--- src/rtl/phase_detector_dl.sv ---
// Digital phase detector for the ADPLL loop.
// Each input is synchronized, then any transition on it counts as an event.
// The signed distance between a reference event and a generated event is
// measured in fast-clock cycles and held on pd_clock_cycles_o.
`timescale 1ns/1ps
module phase_detector_dl #(
    parameter int unsigned COUNT_WIDTH    = 8,
    parameter int unsigned TIMEOUT_CYCLES = 256
) (
    input  logic                   fpga_clk_i,
    input  logic                   reset_i,
    input  logic                   reference_i,
    input  logic                   generated_i,
    output logic [COUNT_WIDTH-1:0] pd_clock_cycles_o
);

    localparam int unsigned CNT_W   = $clog2(TIMEOUT_CYCLES + 1);
    localparam int unsigned SAT_MAX = (2 ** (COUNT_WIDTH - 1)) - 1;

    typedef enum logic [1:0] {
        IDLE      = 2'd0,
        REF_FIRST = 2'd1,
        GEN_FIRST = 2'd2
    } state_t;

    state_t                 r_state;
    state_t                 w_state_nxt;
    logic [2:0]             r_ref_pipe;
    logic [2:0]             r_gen_pipe;
    logic [CNT_W-1:0]       r_cnt;
    logic [CNT_W-1:0]       r_idle;
    logic [COUNT_WIDTH-1:0] r_pd;

    logic                   w_ref_ev;
    logic                   w_gen_ev;
    logic                   w_ev_any;
    logic [CNT_W-1:0]       w_cnt_inc;
    logic                   w_timeout;
    logic                   w_idle_hit;
    logic [COUNT_WIDTH-1:0] w_mag;
    logic [COUNT_WIDTH-1:0] w_sat;
    logic [CNT_W-1:0]       w_cnt_nxt;
    logic [CNT_W-1:0]       w_idle_nxt;
    logic [COUNT_WIDTH-1:0] w_pd_nxt;

    // Two synchronizer flops plus one history flop per input
    always_ff @(posedge fpga_clk_i) begin
        if (!reset_i) begin
            r_ref_pipe <= 3'b000;
            r_gen_pipe <= 3'b000;
        end else begin
            r_ref_pipe <= {r_ref_pipe[1:0], reference_i};
            r_gen_pipe <= {r_gen_pipe[1:0], generated_i};
        end
    end

    assign w_ref_ev   = r_ref_pipe[2] ^ r_ref_pipe[1];
    assign w_gen_ev   = r_gen_pipe[2] ^ r_gen_pipe[1];
    assign w_ev_any   = w_ref_ev | w_gen_ev;
    assign w_cnt_inc  = r_cnt + CNT_W'(1);
    assign w_timeout  = (w_cnt_inc >= CNT_W'(TIMEOUT_CYCLES));
    assign w_idle_hit = !w_ev_any && (r_idle == CNT_W'(TIMEOUT_CYCLES - 1));
    assign w_sat      = COUNT_WIDTH'(SAT_MAX);
    assign w_mag      = (32'(w_cnt_inc) > SAT_MAX) ? w_sat : COUNT_WIDTH'(w_cnt_inc);

    // State register
    always_ff @(posedge fpga_clk_i) begin
        if (!reset_i) begin
            r_state <= IDLE;
        end else begin
            r_state <= w_state_nxt;
        end
    end

    // Next-state: partner event wins over a repeat event in the same cycle
    always_comb begin
        w_state_nxt = r_state;
        case (r_state)
            IDLE: begin
                if (w_ref_ev && !w_gen_ev)      w_state_nxt = REF_FIRST;
                else if (w_gen_ev && !w_ref_ev) w_state_nxt = GEN_FIRST;
            end
            REF_FIRST: begin
                if (w_gen_ev)       w_state_nxt = IDLE;
                else if (w_ref_ev)  w_state_nxt = REF_FIRST;
                else if (w_timeout) w_state_nxt = IDLE;
            end
            GEN_FIRST: begin
                if (w_ref_ev)       w_state_nxt = IDLE;
                else if (w_gen_ev)  w_state_nxt = GEN_FIRST;
                else if (w_timeout) w_state_nxt = IDLE;
            end
            default: w_state_nxt = IDLE;
        endcase
    end

    // Counter, idle timer and output next values; a measurement result overrides the idle clear
    always_comb begin
        w_cnt_nxt  = r_cnt;
        w_pd_nxt   = r_pd;
        w_idle_nxt = r_idle;
        if (w_ev_any) begin
            w_idle_nxt = '0;
        end else if (r_idle != CNT_W'(TIMEOUT_CYCLES)) begin
            w_idle_nxt = r_idle + CNT_W'(1);
        end
        if (w_idle_hit) begin
            w_pd_nxt = '0;
        end
        case (r_state)
            IDLE: begin
                w_cnt_nxt = '0;
                if (w_ref_ev && w_gen_ev) w_pd_nxt = '0;
            end
            REF_FIRST: begin
                if (w_gen_ev) begin
                    w_pd_nxt  = w_mag;
                    w_cnt_nxt = '0;
                end else if (w_ref_ev) begin
                    w_cnt_nxt = '0;
                end else if (w_timeout) begin
                    w_pd_nxt  = w_sat;
                    w_cnt_nxt = '0;
                end else begin
                    w_cnt_nxt = w_cnt_inc;
                end
            end
            GEN_FIRST: begin
                if (w_ref_ev) begin
                    w_pd_nxt  = ~w_mag + COUNT_WIDTH'(1);
                    w_cnt_nxt = '0;
                end else if (w_gen_ev) begin
                    w_cnt_nxt = '0;
                end else if (w_timeout) begin
                    w_pd_nxt  = ~w_sat + COUNT_WIDTH'(1);
                    w_cnt_nxt = '0;
                end else begin
                    w_cnt_nxt = w_cnt_inc;
                end
            end
            default: w_cnt_nxt = '0;
        endcase
    end

    // Datapath registers
    always_ff @(posedge fpga_clk_i) begin
        if (!reset_i) begin
            r_cnt  <= '0;
            r_idle <= '0;
            r_pd   <= '0;
        end else begin
            r_cnt  <= w_cnt_nxt;
            r_idle <= w_idle_nxt;
            r_pd   <= w_pd_nxt;
        end
    end

    assign pd_clock_cycles_o = r_pd;

endmodule

--- config.mk ---
export PLATFORM = ihp-sg13g2
export DESIGN_NAME = phase_detector_dl
export DESIGN_NICKNAME = d
export VERILOG_FILES = /design/src/rtl/phase_detector_dl.sv
export SDC_FILE = /design/constraint.sdc
export NUM_CORES = 1
export LEC_CHECK = 0
export ABC_AREA = 0
export BUFFER_PORTS_ARGS = -buffer_cell sg13g2_buf_4
export CORE_AREA = 22 22 107 110
export CTS_BUF_LIST = sg13g2_buf_16
export DETAILED_ROUTE_END_ITERATION = 10
export DIE_AREA = 0 0 129 132
export MAX_ROUTING_LAYER = Metal4
export PLACE_DENSITY_LB_ADDON = 0.1
export SLEW_MARGIN = 40
export SYNTH_ARGS = -nofsm -noshare
export SYNTH_HDL_FRONTEND = slang
export SYNTH_SLANG_ARGS = --single-unit
--- constraint.sdc ---
create_clock -name fpga_clk_i -period 1.3 [get_ports fpga_clk_i]
set_input_delay 0.13 -clock fpga_clk_i [delete_from_list [all_inputs] [get_ports fpga_clk_i]]
set_output_delay 0.13 -clock fpga_clk_i [all_outputs]
set_load 0.01 [all_outputs]
==> results of run 1 <==
registers in the layout, indices dropped and copies added, names as in the netlist:
name,cells
pd_clock_cycles_o,8
r_ref_pipe,3
r_idle,9
r_cnt,8
r_gen_pipe,3
r_state,2
final timing paths:
| check | startpoint | end | slack [ns] | cells after the start |
|---|---|---|---|---|
| setup reg to reg | r_cnt[0]$_SDFF_PN0_ | pd_clock_cycles_o[1]$_SDFF_PN0_ | 0.09 | 6 |
| hold reg to reg | r_gen_pipe[0]$_SDFF_PN0_ | r_gen_pipe[1]$_SDFF_PN0_ | 0.26 | 1 |
| setup / recovery | r_cnt[0]$_SDFF_PN0_ | pd_clock_cycles_o[1]$_SDFF_PN0_ | 0.09 | 6 |
| hold / removal | generated_i | r_gen_pipe[0]$_SDFF_PN0_ | 0.12 | 2 |
Yosys cell counts, drive strengths merged:
| cell | count |
|---|---|
| xnor2 | 9 |
| and3 | 1 |
| xor2 | 9 |
| and2 | 9 |
| nor2b | 4 |
| or2 | 2 |
| dfrbpq | 33 |
| inv | 8 |
| nand3b | 1 |
| a22oi | 2 |
| tiehi | 1 |
| nor2 | 18 |
| a21oi | 10 |
| nand3 | 11 |
| a21o | 1 |
| nand2 | 12 |
| and4 | 5 |
| nor4 | 6 |
| a221oi | 7 |
| o21ai | 16 |
| buf | 6 |
| nor3 | 4 |
| nand4 | 10 |
critical path, cell delays in order (launching register included):
cell and delay (ns):
dfrbpq_1 0.24, and3_2 0.17, nand4_1 0.18, nor4_2 0.21, buf_2 0.13, a221oi_1 0.05
o21ai_1 0.10
cell type report:
cell class,count,area [um^2],share of cell area
clock buffers,9,408,0.0992
clock inverters,7,38.1,0.00926
inverters,8,43.5,0.0106
multi-input cells,137,1420,0.345
flip-flops and latches,33,1620,0.393
tie cells,33,240,0.0582
repair buffers,34,350,0.0851
placed cells by master, fill, tap and decap left out, drive strengths merged, types with 5 or more instances in the layout:
master  count
and2        9
dfrbpq     33
nand4      10
inv        15
xor2        9
nand3      11
and4        5
buf        43
tiehi      33
a21oi      10
nand2      12
a221oi      7
o21ai      16
nor4        6
xnor2       9
nor2       18
metal layers:
| layer | share of wire | GRT usage |
|---|---|---|
| Metal3 | 0.40 | 0.0676 |
| Metal5 | 0 | - |
| Metal4 | 0.032 | 0 |
| Metal2 | 0.56 | 0.117 |
repair_timing:
action                                  CTS  global route
pin swaps                                 3             2
setup buffers                             1             4
endpoints found under the setup margin    4            11
resized for setup                         0             3
through the flow:
step	setup TNS, ns	instance area, um^2	setup slack, ns	hold slack [ns]	std cells
finish	0	4120	0.0862	0.124	261
floorplan	0	3350	0.156	0.221	217
CTS	0	4050	0.00254	0.109	257
detailed placement	0	3600	0.000729	0.254	240
global placement	0	3600	0.0314	0.251	240
global route	-0.00380	4120	-0.00380	0.104	261
cells by family after synthesis:
kind of cell / count (synthesis)
other: 1
flip-flops: 33
XOR/XNOR: 18
AO/OA/AOI/OAI: 36
AND/OR/NAND/NOR: 83
buffers and inverters: 14
where the power goes:
| part | total, uW | internal [uW] | switching, uW |
|---|---|---|---|
| Sequential | 1420 | 1410 | 15.0 |
| Combinational | 99.4 | 38.9 | 60.4 |
| Clock | 1380 | 1020 | 359 |
| Total | 2900 | 2470 | 434 |
==> results by group, run 1 <==
Floorplanning
  – Die Footprint: between 15000 and 20000 um^2
  – Site Rows: 23
  – Die Ht: around 130 um
  – Tap cells: 0
  – IO Pins: 12
  – Initial Utilization: 0.425
  – Horiz. Die Dim: approximately 130 um
  – Core area: 7340 um^2

Timing
  – Tcrit/Tclk final: 0.934
  – Max-fanout violation count: 0
  – Worst Clk Skew: 0.00611 ns
  – Final critical-path required period: 1.21 ns
  – # setup viols final: 0
  – Max_slew headroom: 0.907
  – Pins Over Slew Limit: 0
  – Fmax: just over 800 MHz
  – Hold Violations, Final: 0
  – RSZ-0062 raised after global routing: true
  – Worst Tran Pin Value: 0.234 ns

Power
  – Final Power: 2900 uW
  – Peak supply drop: 4530 uV
  – Leak Pwr: 0.222 uW
  – Pwr per Cell Area: 704 nW/um^2

Routing
  – Metal2 WL: 2.93 mm
  – Initial DRC count: 84
  – Routed wire length: 5.20 mm
  – Metal3 WL: 2.10 mm
  – DR vias/cell: between 5 and 6
  – Via count: between 1000 and 1500
  – WL/cell: 19.9 um
  – 1st-pass router iterations: 4
  – Post-route ant nets: 0
  – DRC violations left: 0
  – Metal4 WL: 165 um

Clock network
  – # clock sinks: 33
  – H-tree levels: 3
  – CTS Root Cell: buf_16
  – CTS max path bufs: 2
  – TritonCTS clock tree: done
  – CTS clk-pin slew, worst paths: 0.02 ns
  – Num CTS Buffers: 9
  – Clock Latency Late Sink: 0.16 ns
  – Cts hold-fix bufs: 0

Global route
  – Grt total ovfl: 0
  – Vias in the first global route: 1426
  – First-pass GRT wire length: between 8 and 9 mm
  – Initial antenna violation count: 0
  – Total track usage: 0.0620
  – Largest net degree at the start of global routing: 9

Synthesis
  – Simple-gate share of the synthesized area: 0.248
  – Post-synthesis compound-gate area fraction: 0.119
  – Sequential area share after synthesis: 0.518
  – Yosys reg bits: 33
  – Syn Area/Cell: 16.9 um^2
  – Ys Warns: 1
  – Leading area contributor after synthesis: dfrbpq_1
  – Cell area after synthesis: 3120 um^2
  – Multiplexer share of the synthesized area: 0
  – Synth top area cells: dfrbpq_1 52%, o21ai_1 4.7%, nor2_1 4.2%, xnor2_1 4.2%, xor2_1 4.2%
  – Yosys top cell area share: 0.518
  – Xor/xnor share of the synthesized area: 0.0838
  – Main combinational cell family by area after synthesis: simple AND/OR/NAND/NOR gates
  – Yosys cell types: 25
  – Cells after Synth: around 190

Finish
  – Filler Cell Count: 421
  – Finished Core Util: 0.561
  – Area grow syn2layout: 32.0%
  – Share of cells above drive strength 1: 0.111
  – Fin nets: 260
  – N_diodes: 0

Setup path
  – Critical path class: reg2reg
  – Worst Setup End Kind: flip-flop
  – Critical-path maximum fanout: 7
  – CP startpoint kind: flip-flop
  – Crit path arrival time: approximately 1.2 ns
  – Required @ worst endpoint: 1.33 ns

Placed design
  – Hpwl dp: 4.02 mm
  – I/O Buffers: 11
  – RePlAce Congestion: a little under 0.6

Worst hold path
  – Hold Path Class: in2reg

Outcome
  – Outcome: finished, final reports clean

Job
  – Max_cap viols: 0
Power figures use the tool's default switching activity.
==> inputs of run 2 (changes only) <==
Settings changed: ABC_AREA 0 to 1, CORE_AREA 22 22 107 110 to 22 22 105 108, DIE_AREA 0 0 129 132 to 0 0 127 130.
Clock period 1.3 ns to 1.1 ns, I/O delays scaled along.
==> run 2 against run 1 <==
Effect of this change:
- the run now ends with setup timing unresolved
- flip-flop and latch count unchanged
- via count grew 1.3%
- utilization grew 7.0 points
- register-to-register slack lost 0.15 ns
- sequential power rose by 18%
- highest routed layer unchanged
==> results by group, run 2 <==
Clock network
  – CTS max path bufs: 2
  – Clock Latency Late Sink: 0.16 ns
  – # clock sinks: 33
  – TritonCTS clock tree: done
  – CTS Root Cell: buf_16
  – H-tree levels: 3
  – Num CTS Buffers: 9
  – CTS clk-pin slew, worst paths: 0.02 ns

Finish
  – Most common cell after layout, fill and taps aside: buf_1
  – Share of cells above drive strength 1: 0.207
  – Fin nets: 304
  – Most frequent cells in the layout: 40 x buf_1, 37 x inv_1, 33 x tiehi
  – Number of flip-flops in the largest register: 9
  – N_diodes: 0
  – Area grow syn2layout: 43.9%
  – Reg with most FFs: r_idle

Routing
  – 1st-pass router iterations: 4
  – Via count: roughly 1500
  – Initial DRC count: 97
  – DR vias/cell: 4.92
  – DRC violations left: 0
  – Routed wire length: 5.33 mm
  – WL/cell: 17.5 um
  – Post-route ant nets: 0

Power
  – Leak Pwr: between 0.15 and 0.2 uW
  – Pwr per Cell Area: around 800 nW/um^2
  – Peak supply drop: 10300 uV
  – Final Power: 3530 uW

Setup path
  – CP startpoint kind: flip-flop
  – Critical-path maximum fanout: 2
  – Required @ worst endpoint: 1.14 ns
  – Critical path class: reg2reg
  – CP Launch Point: r_idle[0]$_SDFFE_PP0P_
  – Worst Setup End Kind: flip-flop
  – Crit path arrival time: ~1.2 ns
  – RR Startpoint: r_idle[0]$_SDFFE_PP0P_

Synthesis
  – Cell area after synthesis: roughly 3000 um^2
  – Cells after Synth: 201
  – Leading area contributor after synthesis: dfrbpq_1
  – Ys Warns: 1
  – Syn Area/Cell: 15.0 um^2
  – Sequential area share after synthesis: 0.537
  – Yosys cell types: 23
  – Synth top area cells: dfrbpq_1 54%, nor3_1 7.2%, a21oi_1 6.0%, nor2_1 6.0%, inv_1 5.6%
  – Yosys reg bits: 33
  – Most frequent cell after synthesis: dfrbpq_1
  – Ys flop type: dfrbpq_1
  – Most frequent cells after synthesis: 33 x dfrbpq_1, 31 x inv_1, 25 x nor2_1
  – Yosys top cell area share: 0.537

Timing
  – Fmax: 858 MHz
  – Worst Slack Setup Final: -0.0650 ns
  – RSZ-0062 raised after global routing: true
  – Hold Violations, Final: 0
  – Pins Over Slew Limit: 0
  – Max_slew headroom: 0.922
  – Max-fanout violation count: 0
  – Tcrit/Tclk final: 1.06
  – Worst Clk Skew: roughly 0.0032 ns
  – Worst Tran Pin Value: between 0.15 and 0.2 ns
  – # setup viols final: 9
  – Final critical-path required period: 1.17 ns

Placed design
  – Pre-CTS setup slack: -0.103 ns
  – RePlAce Congestion: 0.571
  – I/O Buffers: 11
  – Hpwl dp: 3.74 mm

Global route
  – Grt total ovfl: 0
  – Total track usage: 0.0665
  – First-pass GRT wire length: between 8 and 9 mm
  – Initial antenna violation count: 0
  – Vias in the first global route: 1544
  – Largest net degree at the start of global routing: 9

Outcome
  – Outcome: complete, but fails checks
  – Violated checks: setup timing

Floorplanning
  – Horiz. Die Dim: 127 um
  – Site Rows: 22
  – Initial Utilization: 0.438
  – Core area: 6870 um^2
  – Die Ht: 130 um
  – IO Pins: 12
  – Die Footprint: approximately 17000 um^2
  – Tap cells: 0

Job
  – Max_cap viols: 0

Worst hold path
  – Min-delay src: reference_i
  – Hold Path Class: in2reg
-- run 2: cell count changes after synthesis, sizes merged, moves of 8 or more --
cell | previous run | this run
nand4 | 10 | 2
inv | 8 | 31
and2 | 9 | 1
a21oi | 10 | 20
nor2 | 18 | 28
nand2 | 12 | 23
o21ai | 16 | 2
nor3 | 4 | 26
-- run 2: critical path, stage by stage (launching register included) --
cell      delay, ns
dfrbpq_2       0.18
nand2_2        0.06
nor3_2         0.10
nand3_1        0.11
nor3_2         0.12
buf_1          0.10
buf_1          0.08
buf_1          0.07
buf_2          0.08
nand2b_1       0.08
a21oi_2        0.06
-- run 2: path summary, 6_finish.rpt --
check / to / slack, ns / cells after the start
max reg2reg: r_idle[8]$_SDFFE_PP0P_ / -0.07 / 10
max: r_idle[8]$_SDFFE_PP0P_ / -0.07 / 10
min: r_ref_pipe[0]$_SDFF_PN0_ / 0.1 / 3
min reg2reg: r_gen_pipe[1]$_SDFF_PN0_ / 0.25 / 2
-- run 2: logic make-up after synthesis --
family,Yosys count,synth area share
AND/OR/NAND/NOR,105,0.298
other,1,0.00241
flip-flops,33,0.537
AO/OA/AOI/OAI,23,0.0699
XOR/XNOR,5,0.0241
buffers and inverters,34,0.0681
-- run 2: final cells by class --
cell class / count / area, um^2
tie: 33 / 240
fill: 381 / 2530
multi-input combinational: 133 / 1290
timing repair buffer: 59 / 562
clock buffer: 9 / 408
sequential: 33 / 1620
inverter: 31 / 171
clock inverter: 7 / 38.1
-- run 2: what timing repair did --
item,in CTS,in global routing
endpoints found under the setup margin,17,23
resized for setup,7,19
hold buffers,0,0
pin swaps,5,8
setup buffers,7,3
-- run 2: metrics by stage --
step / hold slack (ns) / std cells / area (um^2) / utilization / setup TNS (ns)
6_report: 0.0972 / 305 / 4330 / 0.631 / -0.461
5_1_grt: 0.0863 / 305 / 4330 / 0.631 / -1.89
4_1_cts: 0.0880 / 304 / 4260 / 0.620 / -0.694
3_5_place_dp: 0.243 / 281 / 3700 / 0.539 / -0.770
3_3_place_gp: 0.243 / 281 / 3700 / 0.539 / -0.477
2_1_floorplan: 0.193 / 233 / 3260 / - / -0.647
-- run 2: power breakdown --
part | internal (uW) | switching (uW)
combinational | 75.0 | 116
sequential | 1670 | 11.4
clock | 1200 | 453
-- run 2: routing by layer --
| layer | track usage | routed length (um) |
|---|---|---|
| Metal5 | - | 0 |
| Metal3 | 0.0711 | 2140 |
| Metal2 | 0.127 | 3110 |
| Metal4 | 0 | 76 |
